--- config.mk ---
export PLATFORM = ihp-sg13g2
export DESIGN_NAME = matrix_b_dbuf_loader
export DESIGN_NICKNAME = d
export VERILOG_FILES = /design/src/rtl/matrix_pkg.sv /design/src/rtl/matrix_bank.sv /design/src/rtl/matrix_b_dbuf_loader.sv
export SDC_FILE = /design/constraint.sdc
export NUM_CORES = 2
export LEC_CHECK = 0
export BUFFER_PORTS_ARGS = -buffer_cell sg13g2_buf_4
export CAP_MARGIN = 20
export CORE_AREA = 18 18 419 422
export CTS_BUF_LIST = sg13g2_buf_8
export DETAILED_ROUTE_END_ITERATION = 7
export DIE_AREA = 0 0 437 440
export PLACE_DENSITY = 0.92
export SYNTH_ARGS = -nofsm -noshare
export SYNTH_HDL_FRONTEND = slang
export SYNTH_SLANG_ARGS = --single-unit
--- constraint.sdc ---
create_clock -name clk -period 2.31 [get_ports clk]
set_clock_uncertainty 0.2 [all_clocks]
set_input_delay 0.231 -clock clk [delete_from_list [all_inputs] [get_ports clk]]
set_output_delay 0.231 -clock clk [all_outputs]
set_load 0.02 [all_outputs]
--- src/rtl/matrix_pkg.sv ---
// Shared definitions for the matrix operand loader and the compute array that
// reads its flat output bus.
//   DefDataW    - default element width
//   order_e     - fill order of one load (row-major / column-major)
//   loader_state_e - loader FSM states
//   elem_offset - bit offset of element (r,c) inside a flat ROWS*COLS*DATA_W bus
package matrix_pkg;

  localparam int unsigned DefDataW = 32;

  typedef enum logic {
    OrderRow = 1'b0,
    OrderCol = 1'b1
  } order_e;

  typedef enum logic [1:0] {
    StIdle,
    StLoad,
    StWaitBank
  } loader_state_e;

  // Element (r,c) occupies bits [offset + data_w - 1 : offset].
  function automatic int unsigned elem_offset(input int unsigned r, input int unsigned c,
                                              input int unsigned cols,
                                              input int unsigned data_w);
    return (r * cols + c) * data_w;
  endfunction

endpackage

--- src/rtl/matrix_bank.sv ---
// One ROWS x COLS register bank of DATA_W-bit elements.
//   clk_i   - clock, rising edge
//   rst_ni  - synchronous active-low clear of all elements
//   we_i    - write wdata_i into element (row_i, col_i)
//   row_i   - row index of the write
//   col_i   - column index of the write
//   wdata_i - element data
//   data_o  - whole bank, element (r,c) at elem_offset(r, c, COLS, DATA_W)
module matrix_bank
  import matrix_pkg::*;
#(
  parameter int unsigned ROWS   = 4,
  parameter int unsigned COLS   = 4,
  parameter int unsigned DATA_W = DefDataW,
  parameter int unsigned CNT_W  = 2
) (
  input  logic                          clk_i,
  input  logic                          rst_ni,
  input  logic                          we_i,
  input  logic [CNT_W-1:0]              row_i,
  input  logic [CNT_W-1:0]              col_i,
  input  logic [DATA_W-1:0]             wdata_i,
  output logic [ROWS*COLS*DATA_W-1:0]   data_o
);

  logic [ROWS*COLS*DATA_W-1:0] data_q, data_d;

  // Per-element decode keeps every part-select constant.
  always_comb begin
    data_d = data_q;
    for (int unsigned r = 0; r < ROWS; r++) begin
      for (int unsigned c = 0; c < COLS; c++) begin
        if (we_i && (row_i == CNT_W'(r)) && (col_i == CNT_W'(c))) begin
          data_d[elem_offset(r, c, COLS, DATA_W) +: DATA_W] = wdata_i;
        end
      end
    end
  end

  always_ff @(posedge clk_i) begin
    if (!rst_ni) begin
      data_q <= '0;
    end else begin
      data_q <= data_d;
    end
  end

  assign data_o = data_q;

endmodule

--- src/rtl/matrix_b_dbuf_loader.sv ---
// Double-buffered matrix operand loader. Streams ROWS*COLS elements over a
// valid/ready handshake into the fill bank while the consumer reads the other.
//   clk, n_reset  - clock and synchronous active-low reset
//   start         - begin a load into the fill bank; col_major sampled with it
//   in_valid/in_data/in_ready - element stream
//   mat_valid     - read bank holds a complete matrix
//   mat_release   - consumer done with the read bank
//   Data_out      - read-bank matrix, zero while mat_valid is low
//   Busy          - LOAD or WAIT_BANK
//   load_done     - pulse in the cycle after the last element is written
//   err_start     - pulse in the cycle after a start seen while busy
module matrix_b_dbuf_loader
  import matrix_pkg::*;
#(
  parameter int unsigned ROWS   = 4,
  parameter int unsigned COLS   = 4,
  parameter int unsigned DATA_W = DefDataW
) (
  input  logic                        clk,
  input  logic                        n_reset,
  input  logic                        start,
  input  logic                        col_major,
  input  logic                        in_valid,
  input  logic [DATA_W-1:0]           in_data,
  output logic                        in_ready,
  output logic                        mat_valid,
  input  logic                        mat_release,
  output logic [ROWS*COLS*DATA_W-1:0] Data_out,
  output logic                        Busy,
  output logic                        load_done,
  output logic                        err_start
);

  localparam int unsigned MaxDim = (ROWS > COLS) ? ROWS : COLS;
  localparam int unsigned CntW   = (MaxDim > 2) ? $clog2(MaxDim) : 1;

  loader_state_e  state_q, state_d;
  order_e         order_q, order_d;
  logic [1:0]     bank_full_q, bank_full_d;
  logic           fill_bank_q, fill_bank_d;
  logic           rd_bank_q, rd_bank_d;
  logic [CntW-1:0] r_q, r_d, c_q, c_d;
  logic           load_done_q, load_done_d;
  logic           err_start_q, err_start_d;

  logic [1:0]     bank_we;
  logic [ROWS*COLS*DATA_W-1:0] bank_data [2];
  logic           handshake, release_fire, r_last, c_last;

  assign in_ready     = (state_q == StLoad);
  assign handshake    = in_valid & in_ready;
  assign mat_valid    = bank_full_q[rd_bank_q];
  assign release_fire = mat_release & mat_valid;
  assign r_last       = (r_q == CntW'(ROWS - 1));
  assign c_last       = (c_q == CntW'(COLS - 1));

  always_comb begin
    state_d     = state_q;
    order_d     = order_q;
    bank_full_d = bank_full_q;
    fill_bank_d = fill_bank_q;
    rd_bank_d   = rd_bank_q;
    r_d         = r_q;
    c_d         = c_q;
    load_done_d = 1'b0;
    err_start_d = 1'b0;
    bank_we     = 2'b00;

    // Release first so a waiting load can see the bank free on this edge.
    if (release_fire) begin
      bank_full_d[rd_bank_q] = 1'b0;
      rd_bank_d              = ~rd_bank_q;
    end

    unique case (state_q)
      StIdle: begin
        if (start) begin
          order_d = col_major ? OrderCol : OrderRow;
          state_d = bank_full_q[fill_bank_q] ? StWaitBank : StLoad;
        end
      end
      StWaitBank: begin
        err_start_d = start;
        if (!bank_full_d[fill_bank_q]) begin
          state_d = StLoad;
        end
      end
      StLoad: begin
        err_start_d = start;
        if (handshake) begin
          bank_we[fill_bank_q] = 1'b1;
          // The last element is (ROWS-1, COLS-1) in either fill order.
          if (r_last && c_last) begin
            bank_full_d[fill_bank_q] = 1'b1;
            fill_bank_d              = ~fill_bank_q;
            r_d                      = '0;
            c_d                      = '0;
            load_done_d              = 1'b1;
            state_d                  = StIdle;
          end else if (order_q == OrderRow) begin
            if (c_last) begin
              c_d = '0;
              r_d = r_q + 1'b1;
            end else begin
              c_d = c_q + 1'b1;
            end
          end else begin
            if (r_last) begin
              r_d = '0;
              c_d = c_q + 1'b1;
            end else begin
              r_d = r_q + 1'b1;
            end
          end
        end
      end
      default: state_d = StIdle;
    endcase
  end

  always_ff @(posedge clk) begin
    if (!n_reset) begin
      state_q     <= StIdle;
      order_q     <= OrderRow;
      bank_full_q <= 2'b00;
      fill_bank_q <= 1'b0;
      rd_bank_q   <= 1'b0;
      r_q         <= '0;
      c_q         <= '0;
      load_done_q <= 1'b0;
      err_start_q <= 1'b0;
    end else begin
      state_q     <= state_d;
      order_q     <= order_d;
      bank_full_q <= bank_full_d;
      fill_bank_q <= fill_bank_d;
      rd_bank_q   <= rd_bank_d;
      r_q         <= r_d;
      c_q         <= c_d;
      load_done_q <= load_done_d;
      err_start_q <= err_start_d;
    end
  end

  for (genvar b = 0; b < 2; b++) begin : g_bank
    matrix_bank #(
      .ROWS   (ROWS),
      .COLS   (COLS),
      .DATA_W (DATA_W),
      .CNT_W  (CntW)
    ) u_bank (
      .clk_i   (clk),
      .rst_ni  (n_reset),
      .we_i    (bank_we[b]),
      .row_i   (r_q),
      .col_i   (c_q),
      .wdata_i (in_data),
      .data_o  (bank_data[b])
    );
  end

  assign Data_out  = mat_valid ? bank_data[rd_bank_q] : '0;
  assign Busy      = (state_q != StIdle);
  assign load_done = load_done_q;
  assign err_start = err_start_q;

endmodule

==> Word level (Yosys, flattened, before mapping) <==
Cells that the tools add are included.
{ "word_totals": {"output_inout_bits": 517, "inputBits": 38, "wordCells": 161, "ff_bits": 1037} }
{ "op_classes": {"magnitude_cmp": 5, "muxes": 36, "n_eq_ne": 13, "n_bitwise": 8, "n_addsub": 2, "n_reduce_logical": 56} }
{ "op_table": {"columns": ["operator", "n"], "rows": [
  ["512-bit two-way mux", 4],
  ["1-bit logical AND", 43],
  ["2-bit two-way mux", 19],
  ["3-bit AND reduction", 4],
  ["2-bit == test, second input constant", 5],
  ["1-bit two-way mux", 10],
  ["2-bit by 1-bit == test with 1-bit output, second input constant", 3],
  ["2-bit logical NOT", 3],
  ["2-bit case mux with 3 select lines", 1],
  ["2-bit by 1-bit adder with 2-bit output, second input constant", 2],
  ["1-bit by 2-bit < comparator with 1-bit output, second input constant", 2],
  ["2-bit by 1-bit inequality test with 1-bit output, second input constant", 2],
  ["2-bit inequality test, second input constant", 2],
  ["2-bit AND reduction", 2],
  ["4-bit AND reduction", 1],
  ["3-bit by 1-bit inequality test with 1-bit output, second input constant", 1],
  ["3-bit nonzero test", 1],
  ["1-bit bitwise AND", 2],
  ["2-bit bitwise AND", 1],
  ["1-bit demux with 1-bit select", 2],
  ["1-bit >= comparator, second input constant", 2],
  ["2-bit >= comparator, second input constant", 1],
  ["1-bit inverter", 2],
  ["1-bit inverter with 2-bit output", 1],
  ["other kinds (4)", 4]
]} }

==> Logic depth before layout (Yosys ltp) <==
{ "depth": {"ltp_word": 11, "ltp_mapped": 9, "mapped_depth_nobuf": 4} }

==> Hierarchy <==
A second synthesis with hierarchy kept.
{ "hier_totals": {"cells_unflattened": 5364, "hier_area_um2": 103195.7} }
{ "modules_own_cells": {"columns": ["module", "area_each_um2", "n_inst", "cells_each"], "rows": [
  ["matrix_bank", 43033.9, 2, 1787],
  ["matrix_b_dbuf_loader", 17127.8, 1, 1790]
]} }

==> Worst setup path before layout <==
No wires, ideal clock.
{ "synth_timing": {"path_kind": "reg2reg", "startpoint": "reg c_q[0]", "endpoint": "reg g_bank[0].u_bank.data_q[87]", "required_ns": 1.984, "setup_slack_ns": 0.868, "n_path_buf": 5, "path_stages_with_launch": 10, "arrival_ns": 1.115, "synth_period_minus_slack_ns": 1.442, "setup_time_ns": 0.126, "path_cell_list": "dfrbpq_1 buf_16 nand3b_1 buf_8 buf_16 or4_2 buf_16 buf_16 nand3_1 o21ai_1"} }
{ "synth_between": {"elab_chain_len": 2} }
{ "synth_rtl": {"columns": ["item", "line_no", "source"], "rows": [
  ["start, declared", "matrix_b_dbuf_loader.sv:42", "logic [CntW-1:0] r_q, r_d, c_q, c_d;"],
  ["start signal, assigned", "matrix_b_dbuf_loader.sv:129", "c_q <= '0;"],
  ["start signal, assigned", "matrix_b_dbuf_loader.sv:139", "c_q <= c_d;"],
  ["2-bit == test", "matrix_bank.sv:33", "if (we_i && (row_i == CNT_W'(r)) && (col_i == CNT_W'(c))) begin"],
  ["1-bit logical AND", "matrix_bank.sv:33", null],
  ["end signal, assigned", "matrix_bank.sv:44", "data_q <= data_d;"],
  ["end, declared", "matrix_bank.sv:26", "logic [ROWS*COLS*DATA_W-1:0] data_q, data_d;"]
]} }
Every way passes these cells.
A chain may end at the register's enable or synchronous reset.

==> Worst setup path in the final report <==
{ "layout_timing": {"startpoint": "reg rd_bank_q", "endpoint": "out Data_out[378]"} }
{ "layout_between": {"elab_chain_len": 5, "word_cells_on_any_way": 7} }
{ "layout_rtl": {"columns": ["item", "line_no", "source"], "rows": [
  ["start, declared", "matrix_b_dbuf_loader.sv:41", "logic rd_bank_q, rd_bank_d;"],
  ["start signal, assigned", "matrix_b_dbuf_loader.sv:137", "rd_bank_q <= rd_bank_d;"],
  ["1-bit inverter with 2-bit output (not written as such)", "matrix_b_dbuf_loader.sv:162", "assign Data_out = mat_valid ? bank_data[rd_bank_q] : '0;"],
  ["512-bit two-way mux (not written as such) (3 in a row)", "matrix_b_dbuf_loader.sv:162", null],
  ["512-bit two-way mux *", "matrix_b_dbuf_loader.sv:162", null],
  ["end, declared", "matrix_b_dbuf_loader.sv:28", "output logic [ROWS*COLS*DATA_W-1:0] Data_out,"]
]} }
Every way passes the cells marked *; elsewhere a longest branch is shown, timed or not. The select of a mux whose other input is x is not followed.

==> flow_metrics.py <==
metrics = {
    "sta": {
        "setup_viol": 0,
        "post-route-min-period_ps": 2170,
        "rsz0062_at_grt": "yes",
        "slew_headroom_pct": 69.1,
        "period_share_pct": 94.1,
        "tightest_slew_ps": 776,
        "fmax_mhz": 460,
        "drv_fanout": 1,
        "final_max_slew_viol_count": 0,
        "hold_violations": 0,
    },
    "clocking": {
        "clock_sinks": 1037,
        "cts_tree": "built",
        "cts_buffer_depth": 4,
        "h-tree-depth": 5,
        "clk_pin_slew_worst_paths_ps": 30,
        "numCtsBuffers": 180,
        "clk_latency_ps": 450,
        "cts-root-buf": "buf_8",
    },
    "synthesis": {
        "synth_comb_area_leader": "simple AND/OR/NAND/NOR gates",
        "yosysMostFrequentCell": "dfrbpq_1",
        "synth_xor_area_share_pct": 0.0607,
        "yosysTopAreaCell": "dfrbpq_1",
        "ys_ff_latch": 1037,
        "synthSimpleGateAreaFrac_pct": 21.4,
        "synth.avg_cell_area_sq_um": 16.8,
        "ys.flop_type": "dfrbpq_1",
        "synth_common_cells": "1037 x dfrbpq_1, 1026 x o21ai_1, 807 x nand3_1, 521 x a21oi_1, 520 x nor2_1",
        "synth_compound_area_share_pct": 14.7,
        "yosys.area.top_type_share_pct": 53.1,
        "muxShareOfSynthArea_pct": 0.0190,
        "ys_types": 37,
        "ys.warnings.count": 1,
        "syn_area_sq_um": 95600,
        "ys_seq_area_share_pct": 53.1,
        "synth_area_leaders": "dfrbpq_1 53%, o21ai_1 9.7%, nand3_1 7.7%, a21oi_1 4.9%, nor2b_1 4.9%",
        "syn-instance-count": 5699,
    },
    "power": {
        "p_clk_share_pct": 29.4,
        "ir_drop_mv": 9.27,
        "pwr-share-seq_pct": 67.4,
        "swShare_pct": 15.7,
        "p_leak_nw": 3730,
        "power.switching_mw": 5.68,
        "p_total_mw": 36.1,
        "power_frac_comb_pct": 3.2,
        "powerDensity_nw_per_um2": 316,
        "internal_power_mw": 30.4,
    },
    "critical_path": {
        "cp_max_fo": 8,
        "crit_path_end_kind": "primary output",
        "crit_start": "rd_bank_q",
        "reg2reg_slack_ps": 360,
        "ff2ff_path_depth": 6,
        "arrival_ps": 1740,
        "r2r-end": "g_bank[0].u_bank.data_o[504]",
        "r2r_start": "c_q[0]",
        "path_class": "register to primary output",
        "crit_path_end": "Data_out[378]",
        "required_ps": 1880,
        "start_kind": "register",
    },
    "global_routing": {
        "grt.overflow.total": 0,
        "gr-usage-all-layers_pct": 16.4,
        "grt_pass1_vias": 46335,
        "antenna_found_initial": 0,
        "grt_pass1_wl_mm": 366,
        "grt_max_degree": 17,
    },
    "layout": {
        "multi_input_area_sq_um": 34600,
        "num-nets-final": 7866,
        "regArea_sq_um": 50800,
        "final_area_sq_um": 114000,
        "syn_to_final_growth_pct": 19.4,
        "fillers": 6651,
        "drive_gt1_share_pct": 13.1,
        "diodes": 0,
    },
    "route": {
        "drc_errors": 0,
        "vias": 49449,
        "drt-initial-drc-count": 4724,
        "routed_via_density": 6.31,
        "firstDrtPassIters": 5,
        "wl_mm": 253,
        "wl_per_cell_microns": 32.3,
        "postRouteAntennaNets": 0,
    },
    "floorplan": {
        "ios": 555,
        "core_area_sq_um": 160000,
        "placementRows": 106,
        "chipWidth_microns": 437,
        "die_h_microns": 440,
        "die_area_sq_um": 192000,
        "tap_cells": 0,
        "initial_core_util_pct": 59.6,
    },
    "place": {
        "portBuffers": 554,
        "placed_cell_area_sq_um": 109000,
        "place.gp.congestion": 0.562,
        "hpwl_mm": 194,
    },
    "hold_path": {
        "hold_path.class": "input port to register",
    },
    "outcome": {
        "violations": "max-fanout violations",
        "status": "complete, but fails checks",
    },
    "run": {
        "maxCapViolations": 0,
    },
}
-- kinds of logic after synthesis --
logic type,after synthesis
flip-flops,1037
AO/OA/AOI/OAI,1549
multiplexers,1
AND/OR/NAND/NOR,2417
XOR/XNOR,4
buffers and inverters,690
other,1
-- per-stage QoR --
step / hold WS (ps) / std cells / worst slack (ps) / utilization, % / TNS [ps]
global route: 5.26 / 7834 / -12.8 / 71.2 / -60.4
finish: 57.8 / 7834 / 136 / 71.2 / 0
global placement: 72.5 / 7608 / 228 / 67.9 / 0
detailed placement: 77.6 / 7608 / 207 / 67.9 / 0
floorplan: 64.0 / 6735 / 868 / - / 0
CTS: 0.623 / 7830 / 0.992 / 71.0 / 0
-- cell type report --
cell class | instances | share of cell area, %
clock inverter | 5 | 0.0365
clock buffer | 183 | 3.78
sequential | 1037 | 44.5
timing repair buffer | 1597 | 14.8
inverter | 4 | 0.0207
tie | 1037 | 6.59
multi-input combinational | 3971 | 30.3
-- how the worst min path moves through the flow --
stage / start / endpoint / slack, ps / depth (start not counted)
final: in_data[15] / g_bank[1].u_bank.data_o[399] / 60 / 4
after global routing: in_data[15] / g_bank[0].u_bank.data_o[367] / 5 / 3
after CTS: in_data[5] / g_bank[1].u_bank.data_o[389] / 0.6 / 4
after detailed placement: g_bank[0].u_bank.data_o[498] / g_bank[0].u_bank.data_o[498] / 80 / 2
after global placement: g_bank[0].u_bank.data_o[36] / g_bank[0].u_bank.data_o[36] / 70 / 2
after floorplan: g_bank[0].u_bank.data_o[64] / g_bank[0].u_bank.data_o[64] / 60 / 2
-- power groups by stage --
| stage | Combinational, mW | Clock (mW) | Sequential (mW) |
|---|---|---|---|
| after floorplan | 0.660 | 0 | 24.6 |
| after global placement | 1.03 | 0 | 24.6 |
| after detailed placement | 1.04 | 0 | 24.6 |
| after CTS | 1.09 | 10.5 | 24.3 |
| after global routing | 1.25 | 11.1 | 24.3 |
| final | 1.16 | 10.6 | 24.3 |
-- cell usage in the layout (no fill, tap or decap), types with 2 or more instances in the layout --
cell           instances
dfrbpq_1            1035
nand4_1                7
buf_1                781
or2_1                  2
and3_1                 2
tiehi               1037
nand3b_1               4
nand2_2               28
nor4_1                 2
nor3_1                 3
xnor2_1                4
nor2b_1              516
a21oi_1              511
nand2b_2               2
nand2b_1               4
nand3_1              807
nand2_1              460
buf_4                597
or4_2                  6
buf_2                164
a21oi_2               10
buf_8                202
dlygate4sd3_1         36
o21ai_1             1026
nor2b_2                3
inv_2                  2
nor4_2                 8
and2_1                35
inv_1                  6
nor2_1               520
or4_1                  4
dfrbpq_2               2
-- per-layer routing --
layer / vias up / wire length, microns / GRT usage (%)
Metal1: 23317 / - / -
Metal2: 23085 / 121000 / 39.9
Metal3: 2981 / 104000 / 24.3
Metal4: 66 / 27700 / 3.06
Metal5: - / 660 / 0.0335
-- flip-flops by register name, summed over array words and instances (netlist names) --
name                  flops
rd_bank_q                 1
c_q                       2
g_bank.u_bank.data_o   1024
order_q                   1
r_q                       2
fill_bank_q               1
load_done                 1
bank_full_q               2
state_q                   2
err_start                 1
-- timing repair --
item                       in CTS  in global routing
resized for setup              18                 89
setup endpoints to repair     153                340
setup buffers                   0                  2
hold endpoints to repair      161                  5
pin swaps                       0                  0
gates cloned                    0                  0
hold buffers                   34                  2
-- worst max-delay path: stages (launching register included) --
cell      delay (ps)
dfrbpq_2         230
buf_2            170
buf_2            170
buf_1            170
buf_1            200
a21oi_1          130
nor2_1            90
buf_4            130
No activity file was read; power rests on OpenSTA's default activity.
